`src/rtl/mdio_responder.sv`:
```
// Clause 22 MDIO PHY-side responder with a 32x16 register file; MDC oversampled in clk.
// Latency: MDIO drive changes 3 clk after an MDC fall; no backpressure (MDC-paced).
module mdio_responder #(
    parameter logic [4:0]  PHY_ADDR     = 5'd1,
    parameter int          PREAMBLE_LEN = 32,
    parameter logic [15:0] PHY_ID1      = 16'h0022,
    parameter logic [15:0] PHY_ID2      = 16'h1622
) (
    input  logic        clk,
    input  logic        reset,
    input  logic        mdc,
    input  logic        mdio_in,
    output logic        mdio_out,
    output logic        mdio_oen,
    input  logic [15:0] status_in,
    output logic        reg_wr_en,
    output logic [4:0]  reg_wr_addr,
    output logic [15:0] reg_wr_data
);

    typedef enum logic [2:0] {
        S_IDLE, S_ST2, S_OP, S_PHYAD, S_REGAD, S_TA, S_DATA, S_SKIP
    } state_t;

    localparam logic [5:0] PRE_MAX = 6'(PREAMBLE_LEN);

    // [0],[1] are the synchroniser stages, [2] holds the previous synced level
    logic [2:0] mdc_sync;
    logic [1:0] mdio_sync;
    logic       mdc_rise, mdc_fall, bit_in;

    always_ff @(posedge clk) begin
        mdc_sync  <= {mdc_sync[1:0], mdc};
        mdio_sync <= {mdio_sync[0], mdio_in};
    end

    assign mdc_rise = mdc_sync[1] & ~mdc_sync[2];
    assign mdc_fall = ~mdc_sync[1] & mdc_sync[2];
    assign bit_in   = mdio_sync[1];

    state_t      state, state_nxt;
    logic [4:0]  bit_cnt, bit_cnt_nxt;
    logic [5:0]  pre_cnt, pre_cnt_nxt;
    logic        is_rd, is_rd_nxt;
    logic        op_hi, op_hi_nxt;
    logic [4:0]  phy_sh, phy_sh_nxt;
    logic [4:0]  reg_sh, reg_sh_nxt;
    logic [15:0] rd_shift, rd_shift_nxt;
    logic [15:0] wr_shift, wr_shift_nxt;
    logic        out_nxt, oen_nxt;
    logic        commit;

    logic [15:0] regs [32];
    logic [4:0]  reg_addr_full;
    logic [15:0] rd_val;
    logic [15:0] wr_data_full;

    assign reg_addr_full = {reg_sh[3:0], bit_in};
    assign wr_data_full  = {wr_shift[14:0], bit_in};

    always_comb begin
        rd_val = regs[reg_addr_full];
        case (reg_addr_full)
            5'd1:    rd_val = status_in;
            5'd2:    rd_val = PHY_ID1;
            5'd3:    rd_val = PHY_ID2;
            default: rd_val = regs[reg_addr_full];
        endcase
    end

    always_comb begin
        state_nxt    = state;
        bit_cnt_nxt  = bit_cnt;
        pre_cnt_nxt  = pre_cnt;
        is_rd_nxt    = is_rd;
        op_hi_nxt    = op_hi;
        phy_sh_nxt   = phy_sh;
        reg_sh_nxt   = reg_sh;
        rd_shift_nxt = rd_shift;
        wr_shift_nxt = wr_shift;
        out_nxt      = mdio_out;
        oen_nxt      = mdio_oen;
        commit       = 1'b0;

        if (mdc_rise) begin
            case (state)
                S_IDLE: begin
                    if (bit_in) begin
                        if (pre_cnt != PRE_MAX) pre_cnt_nxt = pre_cnt + 6'd1;
                    end else begin
                        pre_cnt_nxt = 6'd0;
                        if (pre_cnt == PRE_MAX) state_nxt = S_ST2;
                    end
                end
                S_ST2: begin
                    bit_cnt_nxt = 5'd0;
                    state_nxt   = bit_in ? S_OP : S_IDLE;
                end
                S_OP: begin
                    if (bit_cnt == 5'd0) begin
                        op_hi_nxt   = bit_in;
                        bit_cnt_nxt = 5'd1;
                    end else if (op_hi != bit_in) begin
                        is_rd_nxt   = op_hi;
                        bit_cnt_nxt = 5'd0;
                        state_nxt   = S_PHYAD;
                    end else begin
                        state_nxt = S_IDLE;
                    end
                end
                S_PHYAD: begin
                    phy_sh_nxt = {phy_sh[3:0], bit_in};
                    if (bit_cnt == 5'd4) begin
                        bit_cnt_nxt = 5'd0;
                        state_nxt   = S_REGAD;
                    end else begin
                        bit_cnt_nxt = bit_cnt + 5'd1;
                    end
                end
                S_REGAD: begin
                    reg_sh_nxt = reg_addr_full;
                    if (bit_cnt == 5'd4) begin
                        bit_cnt_nxt = 5'd0;
                        if (phy_sh != PHY_ADDR) begin
                            state_nxt = S_SKIP;
                        end else begin
                            state_nxt = S_TA;
                            if (is_rd) rd_shift_nxt = rd_val;
                        end
                    end else begin
                        bit_cnt_nxt = bit_cnt + 5'd1;
                    end
                end
                S_TA: begin
                    if (bit_cnt == 5'd0) begin
                        bit_cnt_nxt = 5'd1;
                    end else begin
                        bit_cnt_nxt = 5'd0;
                        state_nxt   = S_DATA;
                    end
                end
                S_DATA: begin
                    if (!is_rd) wr_shift_nxt = wr_data_full;
                    if (bit_cnt == 5'd15) begin
                        state_nxt = S_IDLE;
                        commit    = !is_rd;
                    end else begin
                        bit_cnt_nxt = bit_cnt + 5'd1;
                    end
                end
                S_SKIP: begin
                    if (bit_cnt == 5'd17) state_nxt = S_IDLE;
                    else                  bit_cnt_nxt = bit_cnt + 5'd1;
                end
                default: state_nxt = S_IDLE;
            endcase
            if (state != S_IDLE && state_nxt == S_IDLE) pre_cnt_nxt = 6'd0;
        end

        // Drive decisions happen on the fall so the MAC sees stable data at its next rise
        if (mdc_fall) begin
            if (state == S_TA && bit_cnt == 5'd1 && is_rd) begin
                oen_nxt = 1'b0;
                out_nxt = 1'b0;
            end else if (state == S_DATA && is_rd) begin
                oen_nxt      = 1'b0;
                out_nxt      = rd_shift[15];
                rd_shift_nxt = {rd_shift[14:0], 1'b0};
            end else begin
                oen_nxt = 1'b1;
                out_nxt = 1'b1;
            end
        end
    end

    always_ff @(posedge clk) begin
        if (!reset) begin
            state       <= S_IDLE;
            bit_cnt     <= 5'd0;
            pre_cnt     <= 6'd0;
            is_rd       <= 1'b0;
            op_hi       <= 1'b0;
            phy_sh      <= 5'd0;
            reg_sh      <= 5'd0;
            rd_shift    <= 16'd0;
            wr_shift    <= 16'd0;
            mdio_out    <= 1'b1;
            mdio_oen    <= 1'b1;
            reg_wr_en   <= 1'b0;
            reg_wr_addr <= 5'd0;
            reg_wr_data <= 16'd0;
        end else begin
            state     <= state_nxt;
            bit_cnt   <= bit_cnt_nxt;
            pre_cnt   <= pre_cnt_nxt;
            is_rd     <= is_rd_nxt;
            op_hi     <= op_hi_nxt;
            phy_sh    <= phy_sh_nxt;
            reg_sh    <= reg_sh_nxt;
            rd_shift  <= rd_shift_nxt;
            wr_shift  <= wr_shift_nxt;
            mdio_out  <= out_nxt;
            mdio_oen  <= oen_nxt;
            reg_wr_en <= commit;
            if (commit) begin
                reg_wr_addr <= reg_sh;
                reg_wr_data <= wr_data_full;
            end
        end
    end

    // Entries 1..3 are shadowed by live/ID values on read, so clearing them is invisible
    always_ff @(posedge clk) begin
        if (!reset) begin
            for (int i = 0; i < 32; i++) regs[i] <= 16'd0;
        end else if (commit) begin
            if (reg_sh == 5'd0 && wr_data_full[15]) begin
                for (int i = 0; i < 32; i++) regs[i] <= 16'd0;
            end else if (reg_sh == 5'd0 || reg_sh >= 5'd4) begin
                regs[reg_sh] <= wr_data_full;
            end
        end
    end

endmodule

```
`config.mk`:
```
export PLATFORM = ihp-sg13g2
export DESIGN_NAME = mdio_responder
export DESIGN_NICKNAME = d
export VERILOG_FILES = /design/src/rtl/mdio_responder.sv
export SDC_FILE = /design/constraint.sdc
export NUM_CORES = 1
export LEC_CHECK = 0
export BUFFER_PORTS_ARGS = -buffer_cell sg13g2_buf_2
export CAP_MARGIN = 25
export CORE_ASPECT_RATIO = 0.7
export CORE_MARGIN = 22
export CORE_UTILIZATION = 55
export CTS_BUF_LIST = sg13g2_buf_8
export CTS_CLUSTER_SIZE = 7
export DETAILED_ROUTE_END_ITERATION = 7
export GPL_TIMING_DRIVEN = 0
export PLACE_DENSITY = 0.84
export SETUP_SLACK_MARGIN = 0.4
export SLEW_MARGIN = 0
export SYNTH_ARGS = -nofsm -noshare
export SYNTH_HDL_FRONTEND = slang
export SYNTH_SLANG_ARGS = --single-unit
```
`constraint.sdc`:
```
create_clock -name clk -period 3.3 [get_ports clk]
set_input_delay 0.165 -clock clk [delete_from_list [all_inputs] [get_ports clk]]
set_output_delay 0.165 -clock clk [all_outputs]
set_load 0.05 [all_outputs]
```
==> results.yml, run 1 <==
synth:
  synthCells: 2596
  synthFlopType: "dfrbpq_1"
  syn_area_mm2: 0.0490
  synth_area_per_cell_um2: 18.9
  yosysSeqAreaShare: 0.549
  yosys_register_bits: 550
  yosys_warnings: 1
  synthDistinctLibCells: 36
timing:
  rsz0062_at_grt: "no"
  drv_fanout: 1
  fmax_mhz: 348
  timing.final.crit_period_ns: 2.87
  maxSlewHeadroom: 0.762
  finalSetupTns_ns: 0
  setup_viol: 0
  finalCritPeriodShare: 0.870
  drv_slew: 0
  clock_skew_ns: 0.0133
  final_hold_viol_count: 0
  worst-slew-pin-transition_ns: 0.597
power_and_ir_drop:
  p_clk_frac: 0.296
  p_switching_uw: 2060
  vdd_ir_drop_max_uv: 8310
  swShare: 0.154
  combPwrFrac: 0.031
  power_leakage_uw: 2.22
  p_per_area_mw_per_mm2: 233
  cell_internal_pwr_uw: 11300
  p_total_uw: 13400
  seq_power_share: 0.673
worst_setup_path:
  critPathKind: "flop to flop"
  end_kind: "flop"
  worst_r2r_startpoint: "reg_sh[0]"
  required_ns: 3.52
  worstRegToRegCells: 11
  r2r-end: "rd_shift[5]"
  r2r_setup_slack_ns: 0.43
  cp.arrival_ns: 3.09
  critPathLaunchType: "flop"
  crit_path_max_fanout: 8
floorplanning:
  dieArea_mm2: 0.118
  die_w_um: 401
  taps: 0
  start_util: 0.560
  ios: 44
  core_mm2: 0.0876
  std_cell_rows: 65
  dieHeight_um: 294
run:
  drv_cap: 0
layout:
  seq_area_mm2: 0.0269
  drive_gt1_frac: 0.108
  fin_nets: 3545
  fill_cells: 4083
  diodes: 0
  syn_to_final_growth_pct: 17.3
  multi_input_area_mm2: 0.0181
global_routing:
  grt_max_degree: 17
  track_usage: 0.159
  grt_antenna_before_repair: 0
  overflow: 0
  grt_pass1_vias: 23912
  grt_pass1_wl_mm: 206
cts:
  postCtsSetupBuffers: 0
  insertion_delay_ns: 0.37
  h-tree-depth: 4
  numCtsBuffers: 96
  root_buffer: "buf_8"
  cts_buffer_depth: 3
  cts_tree: "built"
  cts_sinks: 550
  path_clk_slew_ns: 0.04
drt:
  drc: 0
  ant_nets: 0
  first_pass_iters: 5
  num_vias: 24670
  vias_per_cell: 7.00
  routedWlPerCell_um: 41.7
  drt-total-wl_mm: 147
  dr.first_iter.drc_count: 2305
hold_path:
  min_to: "rd_shift[7]"
  hold-path-cell-count: 3
  hp-start: "status_in[7]"
  min_path_type: "input pin to flop"
placement:
  place.port_buffers: 42
  place_congestion: 0.601
  dpl.hpwl_mm: 116
run_status:
  violations: "max-fanout violations"
  status: "complete, but fails checks"
## what timing repair did
| action | 4_1_cts | 5_1_grt |
|---|---|---|
| resized for setup | 14 | 3 |
| hold buffers | 2 | 0 |
| endpoints found under the setup margin | 15 | 7 |
| endpoints found under the hold margin | 2 | 0 |
## worst max path at each step
stage                       startpoint           end  slack (ns)  cells past startpoint
after CTS                 mdio_sync[1]   rd_shift[4]        0.41                     12
after global placement       reg_sh[1]  rd_shift[11]        0.94                      9
after detailed placement  mdio_sync[1]   rd_shift[4]       -0.03                     12
final                        reg_sh[0]   rd_shift[5]        0.43                     11
after floorplan           mdio_sync[1]   rd_shift[0]        1.83                      7
after global routing         reg_sh[0]   rd_shift[1]        0.41                     13
## routing by layer
metal   part of all wire  GRT usage  up-vias  wire (um)
Metal5             0.042     0.0193        -       6170
Metal4             0.095     0.0209      232      14000
Metal3              0.47      0.279     1835      69700
Metal2              0.39      0.321    11458      57300
Metal1                 -          -    11145          -
## placed cells by master (no fill, tap or decap)
cell type      instances
mux2_1                47
a21oi_2                1
nand4_1               11
buf_2                183
or2_1                 18
and2_1                29
nor2b_2                2
nand2b_1              29
nor2b_1               15
or4_1                  3
a21o_1                 3
xor2_1                 1
mux4_1                98
buf_1                346
nor2_1                70
tiehi                550
nand2_2                4
and3_1                 3
nor4_2                 3
a21oi_1               91
dlygate4sd3_1          2
or3_1                  7
nand2_1              110
inv_1                 92
o21ai_1              473
nor3_1                31
and3_2                 1
buf_8                115
nand3b_1               7
nor2_2                 2
nor4_1                11
nand3_1              425
a22oi_1               93
and4_1                 2
buf_4                 70
a221oi_1              27
dfrbpq_1             550
## stage by stage
step | worst slack [ns] | cells | hold slack, ns | instance area (um2) | util
after CTS | 0.406 | 3525 | 0.0313 | 57500 | 0.656
after detailed placement | -0.0275 | 3425 | 0.190 | 55100 | 0.629
final | 0.428 | 3525 | 0.0688 | 57500 | 0.656
after floorplan | 1.83 | 3145 | 0.184 | 53000 | -
after global routing | 0.414 | 3525 | 0.0378 | 57500 | 0.656
after global placement | 0.943 | 3187 | 0.189 | 53400 | 0.609
## state kept, by name (all words and copies together), names as in the netlist
name and cells:
wr_shift 15, reg_sh 5, state 3, mdio_oen 1, reg_wr_addr 5, regs 464
pre_cnt 6, mdio_sync 2, mdio_out 1, reg_wr_en 1, rd_shift 16, op_hi 1
bit_cnt 5, phy_sh 5, reg_wr_data 16, mdc_sync 3, is_rd 1
## power groups by stage
stage	logic, uW	registers [uW]	clock network, uW
finish	422	9020	3970
global route	439	9010	4120
CTS	391	9020	3880
detailed placement	390	9110	0
global placement	353	9110	0
floorplan	261	9110	0
## logic make-up (layout without fill, tap and decap cells)
logic type,count (synthesis),in the layout,share of synthesized area
other cells,1,550,0.000148
buf+inv,428,808,0.0805
flops,550,550,0.549
compound gates,688,688,0.134
mux,145,145,0.0935
simple gates,783,783,0.142
xor+xnor,1,1,0.000296
## final cells by class
type | count | area share
Clock buffer | 98 | 0.0402
Inverter | 92 | 0.00871
Buffer | 336 | 0.0600
Multi-Input combinational cell | 1617 | 0.315
Timing Repair Buffer | 282 | 0.0378
Sequential cell | 550 | 0.469
Tie cell | 550 | 0.0694
## synth_stat cells, drive strengths merged, types with 4 or more instances
master	n	area share
or2	18	0.0033
buf	336	0.070
nor2	72	0.011
inv	92	0.010
nand4	11	0.0024
a221oi	27	0.0080
mux4	98	0.076
nor4	14	0.0038
and2	29	0.0054
nor2b	17	0.0033
nand2	114	0.017
nand3b	7	0.0018
mux2	47	0.017
or3	7	0.0018
a21oi	92	0.017
a22oi	93	0.021
nor3	31	0.0057
nand2b	29	0.0054
and3	4	0.0010
nand3	425	0.079
o21ai	473	0.088
dfrbpq	550	0.55
## worst max-delay path: stages, from the launching register on
cell and delay (ns):
dfrbpq_1 0.18, buf_2 0.10, buf_2 0.16, buf_2 0.23
buf_2 0.22, buf_1 0.40, buf_2 0.28, buf_2 0.30
mux4_1 0.30, mux2_1 0.20, o21ai_1 0.22, a221oi_1 0.13
No activity file was read; power rests on OpenSTA's default activity.
==> inputs of run 2 (changes only) <==
GPL_ROUTABILITY_DRIVEN = 0   (was not set)
MAX_ROUTING_LAYER = Metal4   (was not set)
==> run 2 against run 1 <==
Compared with the run above: the flow still finishes with violations (max-fanout violations); register-to-register slack lost 0.12 ns; maximum frequency is 4.1% lower; global-route usage rose by 6.1 points; cell area barely moved; largest cell class unchanged.
==> results.yml, run 2 (same netlist as run 1, synthesis figures left out) <==
placement:
  placed_cell_area_mm2: 0.0551
  dpl.hpwl_mm: 116
  place.port_buffers: 42
  place_inst: 3425
cts:
  cts_tree: "built"
  cts_sinks: 550
  numCtsBuffers: 96
  h-tree-depth: 4
  path_clk_slew_ns: 0.03
  postCtsSetupBuffers: 0
  root_buffer: "buf_8"
  insertion_delay_ns: 0.37
  cts_buffer_depth: 3
drt:
  ant_nets: 0
  routedWlPerCell_um: 42.0
  vias_per_cell: 7.12
  first_pass_iters: 6
  drc: 0
  drt-total-wl_mm: 148
  dr.first_iter.drc_count: 2843
  num_vias: 25112
floorplanning:
  die_w_um: 401
  taps: 0
  std_cell_rows: 65
  dieArea_mm2: 0.118
  ios: 44
  core_mm2: 0.0876
  dieHeight_um: 294
  start_util: 0.560
layout:
  final_area_mm2: 0.0575
  drive_gt1_frac: 0.109
  largestRegisters: "regs: 464 flops, rd_shift: 16 flops, reg_wr_data: 16 flops"
  regMostFlops: "regs"
  diodes: 0
  fill_cells: 4084
  mostFrequentLayoutCells: "dfrbpq_1, tiehi, o21ai_1"
  syn_to_final_growth_pct: 17.3
  fin_cells: 3525
  fin_nets: 3545
  largest_reg_flops: 464
worst_setup_path:
  cp.arrival_ns: 3.21
  crit_start: "mdio_sync[1]"
  worst_r2r_startpoint: "mdio_sync[1]"
  critPathKind: "flop to flop"
  end_kind: "flop"
  critPathLaunchType: "flop"
  required_ns: 3.52
  crit_path_max_fanout: 8
timing:
  clock_skew_ns: 0.0128
  timing.final.crit_period_ns: 2.99
  finalCritPeriodShare: 0.907
  fmax_mhz: 334
  worst-slew-pin-transition_ns: 0.609
  hold_ws_ns: 0.0584
  drv_fanout: 1
  setup_viol: 0
  rsz0062_at_grt: "yes"
  maxSlewHeadroom: 0.757
  final_hold_viol_count: 0
  drv_slew: 0
power_and_ir_drop:
  seq_power_share: 0.672
  p_clk_frac: 0.297
  power_leakage_uw: 2.22
  swShare: 0.155
  p_per_area_mw_per_mm2: 233
  cell_internal_pwr_uw: 11300
  p_switching_uw: 2080
  combPwrFrac: 0.032
  vdd_ir_drop_max_uv: 8320
run_status:
  status: "complete, but fails checks"
  violations: "max-fanout violations"
hold_path:
  hp-start: "status_in[7]"
  min_path_type: "input pin to flop"
global_routing:
  grt_pass1_wl_mm: 208
  grt_pass1_vias: 24062
  grt_antenna_before_repair: 0
  overflow: 0
  track_usage: 0.221
  grt_max_degree: 17
run:
  drv_cap: 0
[run 2: timing repair]
| item | in CTS | in global routing |
|---|---|---|
| resized for setup | 14 | 7 |
| hold buffers | 2 | 0 |
| endpoints found under the hold margin | 2 | 0 |
| setup endpoints to repair | 15 | 12 |
[run 2: per-stage QoR]
step	power (uW)	TNS (ns)	setup WS [ns]	util
final	13400	0	0.306	0.656
after global routing	13600	0	0.373	0.656
after CTS	13300	0	0.406	0.656
after detailed placement	9500	-0.0452	-0.0275	0.629
after global placement	9460	0	0.943	0.609
after floorplan	9370	0	1.83	-
[run 2: final timing paths]
kind                       to  depth (start not counted)  slack (ns)
hold reg to reg   mdc_sync[1]                          0        0.20
setup / recovery  rd_shift[4]                         10        0.31
hold / removal    rd_shift[7]                          3        0.06
setup reg to reg  rd_shift[4]                         10        0.31
[run 2: per-layer routing]
metal | vias to the layer above | track usage | wire, um
Metal3 | 2015 | 0.298 | 75900
Metal2 | 11950 | 0.330 | 57300
Metal1 | 11147 | - | -
Metal4 | 0 | 0.0131 | 14600
Metal5 | - | - | 0
[run 2: area by class of cell]
cell class | count | area [um2] | share of cell area
inverters | 92 | 501 | 0.00871
plain buffers | 336 | 3450 | 0.0600
multi-input cells | 1617 | 18100 | 0.315
flip-flops and latches | 550 | 26900 | 0.468
tie cells | 550 | 3990 | 0.0694
repair buffers | 282 | 2180 | 0.0379
clock buffers | 98 | 2310 | 0.0402
[run 2: worst max-delay path, cell delays in order, from the launching register on]
cell	delay, ns
dfrbpq_1	0.19
buf_2	0.20
buf_2	0.20
buf_2	0.34
buf_2	0.28
buf_1	0.51
mux4_1	0.41
nand2_1	0.09
a221oi_1	0.36
nand2_1	0.18
o21ai_1	0.08
[run 2: power groups by stage]
stage	sequential, uW	combinational, uW	clock (uW)
3_3_place_gp	9110	353	0
6_report	9020	426	3980
5_1_grt	9010	441	4120
4_1_cts	9020	391	3880
3_5_place_dp	9110	390	0
2_1_floorplan	9110	261	0
